<file path="config.mk">
export PLATFORM = asap7
export DESIGN_NAME = fc_serializer_flat
export DESIGN_NICKNAME = d
export VERILOG_FILES = /design/src/rtl/fc_serializer_if.sv /design/src/rtl/fc_serializer.sv /design/src/flat_wrapper.sv
export SDC_FILE = /design/constraint.sdc
export NUM_CORES = 1
export LEC_CHECK = 0
export ABC_AREA = 1
export BUFFER_PORTS_ARGS = -buffer_cell BUFx2_ASAP7_75t_R
export CAP_MARGIN = 20
export CORE_ASPECT_RATIO = 0.75
export CORE_MARGIN = 1.5
export CORE_UTILIZATION = 60
export CORNER = WC
export CTS_CLUSTER_SIZE = 24
export DETAILED_ROUTE_END_ITERATION = 6
export PLACE_DENSITY = 0.89
export SYNTH_ARGS = -nofsm -noshare
export SYNTH_HDL_FRONTEND = slang
export SYNTH_SLANG_ARGS = --single-unit
</file>
<file path="constraint.sdc">
# times in ps, capacitances in fF
create_clock -name clk_i -period 700 [get_ports clk_i]
set_input_delay 70 -clock clk_i [delete_from_list [all_inputs] [get_ports clk_i]]
set_output_delay 70 -clock clk_i [all_outputs]
set_load 5 [all_outputs]
</file>
<file path="src/rtl/fc_serializer_if.sv">
// Vector-in / word-out bus of fc_serializer: upstream valid/ready vector side plus
// the writer half of the downstream FIFO (data/wen/full).
interface fc_serializer_if #(
    parameter int WORD_SIZE    = 16,
    parameter int LAYER_HEIGHT = 2
);
    logic                                   valid_i;
    logic                                   ready_o;
    logic [LAYER_HEIGHT-1:0][WORD_SIZE-1:0] data_i;
    logic [WORD_SIZE-1:0]                   data_o;
    logic                                   wen_o;
    logic                                   full_i;
    logic                                   busy_o;

    // slave: the serializer itself; master: upstream producer plus downstream FIFO
    modport slave  (input  valid_i, data_i, full_i,
                    output ready_o, data_o, wen_o, busy_o);
    modport master (output valid_i, data_i, full_i,
                    input  ready_o, data_o, wen_o, busy_o);
endinterface

</file>
<file path="src/rtl/fc_serializer.sv">
// Captures one LAYER_HEIGHT-word vector and writes it word-by-word into a FIFO.
// Optional macro FC_SERIALIZER_RELU_EN clamps negative words to zero at capture.
module fc_serializer #(
    parameter int WORD_SIZE    = 16,
    parameter int LAYER_HEIGHT = 2
) (
    input logic            clk_i,
    input logic            reset_n_i,
    fc_serializer_if.slave bus
);
    localparam int IDX_W = (LAYER_HEIGHT > 1) ? $clog2(LAYER_HEIGHT) : 1;
    localparam logic [IDX_W-1:0] LAST_IDX = IDX_W'(LAYER_HEIGHT - 1);

    typedef enum logic {eIDLE, eSEND} state_e;

    state_e                                 ps_q, ns_d;
    logic [LAYER_HEIGHT-1:0][WORD_SIZE-1:0] buf_q, buf_d;
    logic [IDX_W-1:0]                       idx_q, idx_d;
    logic                                   ready, wen, busy, load;
    logic [WORD_SIZE-1:0]                   dout;

    function automatic logic [WORD_SIZE-1:0] capture_word(input logic [WORD_SIZE-1:0] w);
`ifdef FC_SERIALIZER_RELU_EN
        return w[WORD_SIZE-1] ? '0 : w;
`else
        return w;
`endif
    endfunction

    always_comb begin
        ns_d  = ps_q;
        buf_d = buf_q;
        idx_d = idx_q;
        ready = 1'b0;
        wen   = 1'b0;
        busy  = 1'b0;
        load  = 1'b0;
        dout  = '0;
        case (ps_q)
            eIDLE: begin
                ready = 1'b1;
                if (bus.valid_i) begin
                    load = 1'b1;
                    ns_d = eSEND;
                end
            end
            eSEND: begin
                busy = 1'b1;
                dout = buf_q[idx_q];
                wen  = !bus.full_i;
                if (wen) begin
                    if (idx_q == LAST_IDX) begin
                        // last word leaves this cycle, so a new vector may land in buf now
                        ready = 1'b1;
                        if (bus.valid_i) load = 1'b1;
                        else             ns_d = eIDLE;
                    end else begin
                        idx_d = idx_q + IDX_W'(1);
                    end
                end
            end
            default: ns_d = eIDLE;
        endcase
        if (load) begin
            idx_d = '0;
            for (int i = 0; i < LAYER_HEIGHT; i++) buf_d[i] = capture_word(bus.data_i[i]);
        end
    end

    always_ff @(posedge clk_i or negedge reset_n_i) begin
        if (!reset_n_i) begin
            ps_q  <= eIDLE;
            idx_q <= '0;
            buf_q <= '0;
        end else begin
            ps_q  <= ns_d;
            idx_q <= idx_d;
            buf_q <= buf_d;
        end
    end

    assign bus.ready_o = ready;
    assign bus.wen_o   = wen;
    assign bus.busy_o  = busy;
    assign bus.data_o  = dout;
endmodule
</file>
<file path="src/flat_wrapper.sv">
// flat-port wrapper written by rule: the top's interface ports become plain ports
module fc_serializer_flat 
#(
    parameter int WORD_SIZE    = 16,
    parameter int LAYER_HEIGHT = 2
)
  (clk_i, reset_n_i, bus_valid_i, bus_data_i, bus_full_i, bus_ready_o, bus_data_o, bus_wen_o, bus_busy_o);
  fc_serializer_if #(.WORD_SIZE(WORD_SIZE), .LAYER_HEIGHT(LAYER_HEIGHT)) bus_i ();
  input logic clk_i;
  input logic reset_n_i;
  input wire logic [$bits(bus_i.valid_i)-1:0] bus_valid_i;
  input wire logic [$bits(bus_i.data_i)-1:0] bus_data_i;
  input wire logic [$bits(bus_i.full_i)-1:0] bus_full_i;
  output wire logic [$bits(bus_i.ready_o)-1:0] bus_ready_o;
  output wire logic [$bits(bus_i.data_o)-1:0] bus_data_o;
  output wire logic [$bits(bus_i.wen_o)-1:0] bus_wen_o;
  output wire logic [$bits(bus_i.busy_o)-1:0] bus_busy_o;
  assign bus_i.valid_i = bus_valid_i;
  assign bus_i.data_i = bus_data_i;
  assign bus_i.full_i = bus_full_i;
  assign bus_ready_o = bus_i.ready_o;
  assign bus_data_o = bus_i.data_o;
  assign bus_wen_o = bus_i.wen_o;
  assign bus_busy_o = bus_i.busy_o;
  fc_serializer #(.WORD_SIZE(WORD_SIZE), .LAYER_HEIGHT(LAYER_HEIGHT)) u_core (.clk_i(clk_i), .reset_n_i(reset_n_i), .bus(bus_i));
endmodule
</file>
==> results.md, run 1 <==
- Outcome: completed
- Final core utilization: 0.736
- Fmax: 1.66 GHz
- Syn avg cell area: 0.152 um2
- Post-synth ARST share: 1.00
- Reg clk slew, reported paths: 47 ps
- Net switching power: 0.116 mW
- Initial drt markers: 58
- CTS max path bufs: 2
- Via count: 2230
- Leading area contributor after synthesis: DFFASRHQNx1
- Yosys top cell area share: 0.378
- Post-synthesis xor/xnor area fraction: 0
- Seq/Total Area, Yosys: 0.378
- Startpoint Class: flip-flop
- Critical Path AT: 532 ps
- Post-synthesis register bit count: 34
- CTS tree: done
- Area Growth Syn to Fin: 16.4%
- Htree depth: 2
- DR pass1 iterations: 3
- Most frequent cell after synthesis: DFFASRHQNx1
- Critical path fanouts, max: 18
- Fin crit period: 602 ps
- Post-CTS Setup Bufs: 0
- I/O Buffers: 54
- Int Power: 0.136 mW
- Mapped Cells: 224
- Share of cells above drive strength 1: 0.430
- Inserted Diodes: 0
- WL/cell: 1.77 um
- HPWL Detailed: 490 um
- GR Overflow Total: 0
- Logic pwr share: 0.616
- Tot Pwr: 0.252 mW
- Sw Share: 0.459
- Gpl congestion: 0.508
- Clock latency on the worst-skew pair: 75 ps
- Die Ht: 9.53 um
- Remaining antenna violation count: 0
- Clk pwr share: 0.087
- Total GRT Usage: 0.0723
- Tightest Pin Transition: 257 ps
- Most used DFF post-synth: DFFASRHQNx1
- Largest net degree at the start of global routing: 35
- Place WS: 174 ps
- Worst EP required: 630 ps
- Largest family of logic cells by synthesized area: simple AND/OR/NAND/NOR gates
- Setup TNS Final: 0 ps
- Ys Warns: 1
- Mapped cell area: 34.1 um2
- Tcrit/Tclk final: 0.859
- Initial core utilization: 0.632
- Worst vdd ir: 2.98 mV
- Hold buffers post-CTS: 0
- LEAKAGE: 318 nW
- IO Pins: 55
- Maxcap violations: 0
- Setup CP Type: flip-flop to output port
- Sequential group share of total power: 0.298
- Pwr per Cell Area: 6340 mW/mm2
- Clk root buf: BUFx2
- Complex-gate fraction of the synthesized area: 0.215
- Post-synthesis simple-gate area fraction: 0.294
- Cts bufs inserted: 5
- Adder-cell share of the synthesized area: 0
- Final WL: 623 um
- Filler Cell Count: 283
- HP Class: input port to flip-flop
- First-pass GRT wire length: 1030 um
- Placed Instances: 344
- Worst setup margin: 98.4 ps
- Core area: 54.0 um2
- Register area: 12.9 um2
- Reg2Reg Setup Slack: 162 ps
- Via-to-Cell Ratio: 6.35
- Slew headroom: 0.196
- Final Hold Vio Count: 0
- Synth unique cells: 17
- DRC errors left: 0
- Critical Path Sink Type: output port
- Multi-input logic area: 17.4 um2
- Vias in the first global route: 2095
- Synth cell count leaders: 34 x DFFASRHQNx1, 33 x INVx1, 33 x OAI21x1, 32 x NAND3x1, 32 x OA21x2
- # resized after CTS: 0
- Clock Sinks: 34
- RSZ-0062 raised after global routing: false
- Full die area: 112 um2
- Nets: 341
- Post-route insts no fill: 351
- Setup violators final: 0
- Die Wd: 11.7 um
- Pins Over Slew Limit: 0
- Synth top area cells: DFFASRHQNx1 38%, NAND3x1 15%, NAND2x2 12%
- Final Skew: 6.99 ps
- Cell Rows: 23
metal layers:
metal	routed length, um	vias up	track usage
M7	0	-	0
M3	297	133	0.134
M4	70	35	0.0305
M5	22	0	0.0213
M1	-	842	-
M2	232	1220	0.168
M6	0	0	0
flip-flops by register name (all words and copies together), names as in the netlist:
name / cells
u_core.buf_q: 32
u_core.ps_q: 1
u_core.idx_q: 1
power groups by stage:
stage | combinational (mW) | clock (mW) | sequential (mW)
global placement | 0.154 | 0 | 0.0759
detailed placement | 0.156 | 0 | 0.0765
floorplan | 0.139 | 0 | 0.0723
global route | 0.163 | 0.0235 | 0.0759
finish | 0.155 | 0.0218 | 0.0750
CTS | 0.156 | 0.0221 | 0.0751
through the flow:
| stage | hold slack (ps) | area [um2] |
|---|---|---|
| final | 25.5 | 39.7 |
| after CTS | 23.1 | 39.7 |
| after detailed placement | 97.8 | 39.2 |
| after global placement | 97.7 | 39.2 |
| after global routing | 18.7 | 39.7 |
| after floorplan | 41.8 | 35.6 |
final cells by class:
class	instances	area share
multi-input cells	135	0.437
flip-flops and latches	34	0.324
repair buffers	59	0.111
inverters	36	0.0433
tie cells	34	0.0374
well taps	46	0.0338
clock buffers	7	0.0128
kinds of logic (layout without fill, tap and decap cells):
group | Yosys count | in the layout
and+or+nand+nor | 68 | 68
AOI/OAI and AO/OA | 67 | 67
other | 1 | 34
DFF | 34 | 34
buffers and inverters | 54 | 102
worst paths after layout:
path,start,to,cells past startpoint
setup / recovery,u_core.idx_q,bus_ready_o,3
hold / removal,bus_data_i[2],u_core.buf_q[2],3
setup reg to reg,u_core.idx_q,u_core.buf_q[15],5
hold reg to reg,u_core.buf_q[6],u_core.buf_q[6],3
max in group asynchronous,reset_n_i,u_core.buf_q[25],1
min in group asynchronous,reset_n_i,u_core.buf_q[11],1
cell usage in the layout (no fill, tap or decap), types with 2 or more instances in the layout:
master and count:
BUFx2 63, DFFASRHQNx1 34, TIEHIx1 34, INVx1 33
OAI21x1 33, OA21x2 32, NAND3x1 32, NAND2x2 29
NAND2x1 4, NOR2x1 2, AOI21x1 2, BUFx3 2
worst max-delay path, stage by stage, from the launching register on:
cell and delay, ps:
DFFASRHQNx1 194, OAI21x1 126, BUFx6f 73, BUFx2 53
Power figures use the tool's default switching activity.
==> inputs of run 2 (changes only) <==
--- a/config.mk
+++ b/config.mk
@@ -15,6 +15,8 @@
 export CTS_CLUSTER_SIZE = 24
 export DETAILED_ROUTE_END_ITERATION = 6
 export PLACE_DENSITY = 0.89
+export RECOVER_POWER = 25
+export SLEW_MARGIN = 20
 export SYNTH_ARGS = -nofsm -noshare
 export SYNTH_HDL_FRONTEND = slang
 export SYNTH_SLANG_ARGS = --single-unit
==> results.md, run 2 (synthesis gave the netlist of run 1 again) <==
- Final Skew: 7.37 ps (+0.374 ps)
- Hold buffers post-CTS: 0 (unchanged)
- I/O Buffers: 54 (unchanged)
- Most common cell after layout, fill and taps aside: BUFx2
- Hold path startpoint: bus_data_i[2]
- Cell Rows: 23 (unchanged)
- Largest regs: u_core.buf_q: 32 flops, u_core.idx_q: 1 flops, u_core.ps_q: 1 flops
- Initial drt markers: 61 (+5.2%)
- Critical path's slowest cell: DFFASRHQNx1
- LEAKAGE: 323 nW (+1.6%)
- Top cell by count, worst path: BUFx6f
- Pins Over Slew Limit: 0 (unchanged)
- CTS max path bufs: 2 (unchanged)
- Die Wd: 11.7 um (unchanged)
- GR Overflow Total: 0 (unchanged)
- Setup CP Type: flip-flop to output port
- Critical Path Sink Type: output port
- Clock Sinks: 34 (unchanged)
- Register area: 12.9 um2 (unchanged)
- Setup violators final: 0 (unchanged)
- Final Hold Vio Count: 0 (unchanged)
- Worst setup startpoint: u_core.idx_q
- Reg clk slew, reported paths: 47 ps (about the same)
- CTS tree: done
- First-pass GRT wire length: 1030 um (unchanged)
- Tightest Pin Transition: 230 ps (-26.9 ps)
- Fmax: 1.73 GHz (+4.0%)
- Pwr per Cell Area: 6340 mW/mm2 (about the same)
- HP Class: input port to flip-flop
- Largest Register: u_core.buf_q
- Startpoint Class: flip-flop
- Clk root buf: BUFx2
- Vias in the first global route: 2095 (unchanged)
- Worst vdd ir: 2.92 mV (-2.0%)
- Critical Path AT: 508 ps (-23 ps)
- Post-CTS Setup Bufs: 0 (unchanged)
- DR pass1 iterations: 3 (unchanged)
- HPWL Detailed: 490 um (unchanged)
- Commonest cells after routing, fill and taps aside: 63 x BUFx2, 34 x DFFASRHQNx1, 34 x TIEHIx1
- Area Growth Syn to Fin: 17.1%
- Multi-input logic area: 17.4 um2 (unchanged)
- Gpl congestion: 0.508 (unchanged)
- Slew headroom: 0.280 (+0.0840)
- Via count: 2228 (-0.090%)
- Worst EP required: 630 ps (about the same)
- Filler Cell Count: 283 (unchanged)
- Outcome: completed
- Buffers & Inverters on Critical Path: 4 (+2)
- # resized after CTS: 0 (unchanged)
- Initial core utilization: 0.632 (unchanged)
- WL/cell: 1.77 um (about the same)
- Cts bufs inserted: 5 (unchanged)
- Nets: 343 (+0.59%)
- Tot Pwr: 0.254 mW (+0.66%)
- Maxcap violations: 0 (unchanged)
- RSZ-0062 raised after global routing: false
- IO Pins: 55 (unchanged)
- Setup TNS Final: 0 ps (unchanged)
- Share of cells above drive strength 1: 0.433 (+0.00372)
- Worst path cell trace: BUFx3, BUFx6f, OAI21x1, BUFx6f, BUFx2
- Core area: 54.0 um2 (unchanged)
- Via-to-Cell Ratio: 6.31 (-0.66%)
- Critical path fanouts, max: 13 (-5)
- Reg-to-reg startpoint: u_core.idx_q
- Clock latency on the worst-skew pair: 76 ps (about the same)
- Htree depth: 2 (unchanged)
- Tcrit/Tclk final: 0.826 (-0.0332)
- CP max stage delay: 136 ps (-58 ps)
- DRC errors left: 0 (unchanged)
- Remaining antenna violation count: 0 (unchanged)
- Family with the most delay on the worst path: buffers and inverters
- Final WL: 626 um (+0.48%)
- Inserted Diodes: 0 (unchanged)
- Reg2Reg Setup Slack: 201 ps (+39 ps)
- Full die area: 112 um2 (unchanged)
- Largest net degree at the start of global routing: 35 (unchanged)
- Fin crit period: 578 ps (-23.2 ps)
- Total GRT Usage: 0.0723 (unchanged)
- Die Ht: 9.53 um (unchanged)
- Max FFs per register: 32 (unchanged)
[run 2: final cells by class]
| cell class | instances | area share |
|---|---|---|
| sequential | 34 | 0.323 |
| timing repair buffer | 61 | 0.116 |
| tap | 46 | 0.0336 |
| inverter | 36 | 0.0430 |
| clock buffer | 7 | 0.0128 |
| tie | 34 | 0.0372 |
| multi-input combinational | 135 | 0.435 |
[run 2: path summary, 6_finish.rpt]
check	to	cells past startpoint
max in group asynchronous	u_core.buf_q[25]	1
setup / recovery	bus_ready_o	5
setup reg to reg	u_core.buf_q[21]	6
hold / removal	u_core.buf_q[2]	3
hold reg to reg	u_core.buf_q[6]	3
min in group asynchronous	u_core.buf_q[11]	1
[run 2: power breakdown]
| part | total, mW | internal [mW] | switching, mW |
|---|---|---|---|
| registers | 0.0724 | 0.0661 | 0.00624 |
| clock network | 0.0219 | 0.00787 | 0.0140 |
| logic | 0.159 | 0.0631 | 0.0960 |
| total | 0.254 | 0.137 | 0.116 |
[run 2: per-stage QoR]
step                       util  std cells  instance area (um2)  setup slack, ps  hold slack (ps)
after floorplan               -        257                 35.6              326             41.8
after global placement    0.726        344                 39.2              190             97.7
after detailed placement  0.726        344                 39.2              174             97.8
after CTS                 0.736        351                 39.7              102             23.1
after global routing      0.740        353                 40.0              107             18.7
final                     0.740        353                 40.0              122             25.1
[run 2: worst min-delay path, cell delays in order]
cell and delay [ps]:
BUFx2 24, NAND3x1 25, NAND2x2 13
[run 2: per-layer routing]
layer | wire length, um | track usage
M3 | 301 | 0.134
M6 | 0 | 0
M5 | 22 | 0.0213
M4 | 70 | 0.0305
M2 | 231 | 0.168
M7 | 0 | 0
==> inputs of run 3 (changes only) <==
--- a/config.mk
+++ b/config.mk
@@ -10,11 +10,11 @@
 export CAP_MARGIN = 20
 export CORE_ASPECT_RATIO = 0.75
 export CORE_MARGIN = 1.5
-export CORE_UTILIZATION = 60
+export CORE_UTILIZATION = 50
 export CORNER = WC
 export CTS_CLUSTER_SIZE = 24
 export DETAILED_ROUTE_END_ITERATION = 6
-export PLACE_DENSITY = 0.89
+export PLACE_DENSITY = 0.8
 export RECOVER_POWER = 25
 export SLEW_MARGIN = 20
 export SYNTH_ARGS = -nofsm -noshare
==> constraint.sdc (replaced) <==
# times in ps, capacitances in fF
create_clock -name clk_i -period 475 [get_ports clk_i]
set_input_delay 47.5 -clock clk_i [delete_from_list [all_inputs] [get_ports clk_i]]
set_output_delay 47.5 -clock clk_i [all_outputs]
set_load 5 [all_outputs]
==> results.md, run 3 (synthesis gave the netlist of run 1 again) <==
- IO Pins: 55 (unchanged)
- Area Growth Syn to Fin: 21.4%
- CTS tree: done
- Fin crit period: 455 ps
- Worst EP required: 428 ps (-203 ps)
- WL/cell: 1.73 um (-2.6%)
- Htree depth: 2 (unchanged)
- Die Wd: 12.5 um (+7.1%)
- Full die area: 127 um2 (+14%)
- Setup TNS Final: 0 ps (unchanged)
- M3 Resource Use GR: 0.116 (-0.0186)
- Initial core utilization: 0.512 (-0.121)
- Clk pwr share: 0.091 (+0.005)
- Setup CP Type: flip-flop to output port
- Gpl congestion: 0.518 (+2.0%)
- LEAKAGE: 341 nW (+5.5%)
- Hold path startpoint: bus_data_i[31]
- Reg-to-reg startpoint: u_core.idx_q
- Clock Sinks: 34 (unchanged)
- Largest regs: u_core.buf_q: 32 flops, u_core.idx_q: 1 flops, u_core.ps_q: 1 flops
- Most common cell after layout, fill and taps aside: BUFx2
- First-pass GRT wire length: 1060 um (+2.4%)
- Remaining antenna violation count: 0 (unchanged)
- Tcrit/Tclk final: 0.959
- Tot Pwr: 0.377 mW (+49%)
- Clock latency on the worst-skew pair: 76 ps (about the same)
- Critical Path Sink Type: output port
- DRC errors left: 0 (unchanged)
- DP Area: 39.6 um2 (+1.1%)
- Die Ht: 10.2 um (+6.5%)
- Slew headroom: 0.247 (-0.0333)
- Sequential group share of total power: 0.282 (-0.004)
- Final Skew: 6.76 ps (-0.604 ps)
- Worst setup startpoint: u_core.ps_q
- Largest Register: u_core.buf_q
- HPWL Detailed: 489 um (-0.14%)
- Nets: 360 (+5.0%)
- Core area: 66.7 um2 (+24%)
- Clk root buf: BUFx2
- Pwr per Cell Area: 9100 mW/mm2 (+43%)
- Largest net degree at the start of global routing: 35 (unchanged)
- Net switching power: 0.171 mW (+48%)
- HP Class: input port to flip-flop
- Fmax: 2.20 GHz
- Reg clk slew, reported paths: 44 ps (-3 ps)
- Final WL: 648 um (+3.5%)
- Setup violators final: 0 (unchanged)
- Via count: 2324 (+4.3%)
- Total GRT Usage: 0.0647 (-0.00754)
- Cell Rows: 26 (+13%)
- Critical path fanouts, max: 17 (+4)
- Startpoint Class: flip-flop
- GR Overflow Total: 0 (unchanged)
- Inserted Diodes: 0 (unchanged)
- RSZ-0062 raised after global routing: false
- Maxcap violations: 0 (unchanged)
- M2 usage: 0.156 (-0.0119)
- DR pass1 iterations: 2 (-1)
- Critical Path AT: 408 ps (-101 ps)
- Commonest cells after routing, fill and taps aside: 77 x BUFx2, 34 x DFFASRHQNx1, 34 x TIEHIx1
- Pins Over Slew Limit: 0 (unchanged)
- Vias in the first global route: 2158 (+3.0%)
- # resized after CTS: 0 (unchanged)
- Hold path depth: 3 (unchanged)
- CTS max path bufs: 2 (unchanged)
- Int Power: 0.205 mW (+50%)
- M4 Use GR: 0.0247 (-0.00588)
- Tightest Pin Transition: 241 ps (+10.7 ps)
- Final Hold Vio Count: 0 (unchanged)
- Sw Share: 0.455 (-0.00351)
- Initial drt markers: 16 (-74%)
- Outcome: completed
- Busiest grt layer: M2
- Final Instance Area: 41.4 um2 (+3.6%)
- Worst Reg-to-Reg Cells: 6 (unchanged)
- Via-to-Cell Ratio: 6.20 (-1.8%)
- Cts bufs inserted: 5 (unchanged)
- Worst vdd ir: 2.70 mV (-7.6%)
- Logic pwr share: 0.627 (about the same)
- I/O Buffers: 54 (unchanged)
- Max FFs per register: 32 (unchanged)
- Share of cells above drive strength 1: 0.461 (+0.0281)
-- run 3: cell types whose count changed in the layout (fill, tap and decap cells not counted), sizes merged --
cell  before  now
BUF       68   84
-- run 3: power groups by stage --
stage	clock (mW)	combinational [mW]	sequential, mW
6_report	0.0343	0.237	0.106
4_1_cts	0.0344	0.236	0.106
2_1_floorplan	0	0.205	0.107
5_1_grt	0.0366	0.248	0.108
3_3_place_gp	0	0.234	0.108
3_5_place_dp	0	0.236	0.108
-- run 3: critical path: stages, from the launching register on --
cell	delay, ps
DFFASRHQNx1	119
INVx2	25
BUFx2	66
OA21x2	47
OA21x2	32
BUFx2	41
-- run 3: per-stage QoR --
step | utilization | worst slack, ps | std cells | hold slack (ps)
6_report | 0.621 | 19.6 | 375 | 4.61
5_1_grt | 0.621 | 3.89 | 375 | 1.04
4_1_cts | 0.602 | 13.7 | 358 | 1.71
3_5_place_dp | 0.594 | 46.3 | 352 | 91.8
3_3_place_gp | 0.594 | 56.6 | 352 | 90.6
2_1_floorplan | - | 123 | 257 | 19.3
-- run 3: repair_timing --
item,in CTS,in global routing
setup buffers,0,1
setup endpoints to repair,0,9
hold endpoints to repair,0,16
hold buffers,0,16
-- run 3: worst paths after layout --
kind	slack [ps]	to
max in group asynchronous	414	u_core.buf_q[17]
worst min register to register	97	u_core.buf_q[5]
worst max-delay path	20	bus_data_o[11]
min in group asynchronous	7	u_core.buf_q[10]
worst min-delay path	5	u_core.buf_q[31]
worst max register to register	40	u_core.buf_q[23]
-- run 3: cell type report --
type | count | area [um2]
inverters | 36 | 1.72
clock buffers | 6 | 0.539
fillers | 366 | 25.3
multi-input cells | 135 | 17.4
repair buffers | 78 | 5.89
flip-flops and latches | 34 | 12.9
tie cells | 34 | 1.49
well taps | 52 | 1.52
-- run 3: metal layers --
| metal | vias to the layer above | routed length (um) |
|---|---|---|
| M3 | 131 | 301 |
| M1 | 879 | - |
| M6 | 0 | 0 |
| M7 | - | 0 |
| M2 | 1277 | 260 |
| M5 | 0 | 29 |
| M4 | 37 | 56 |
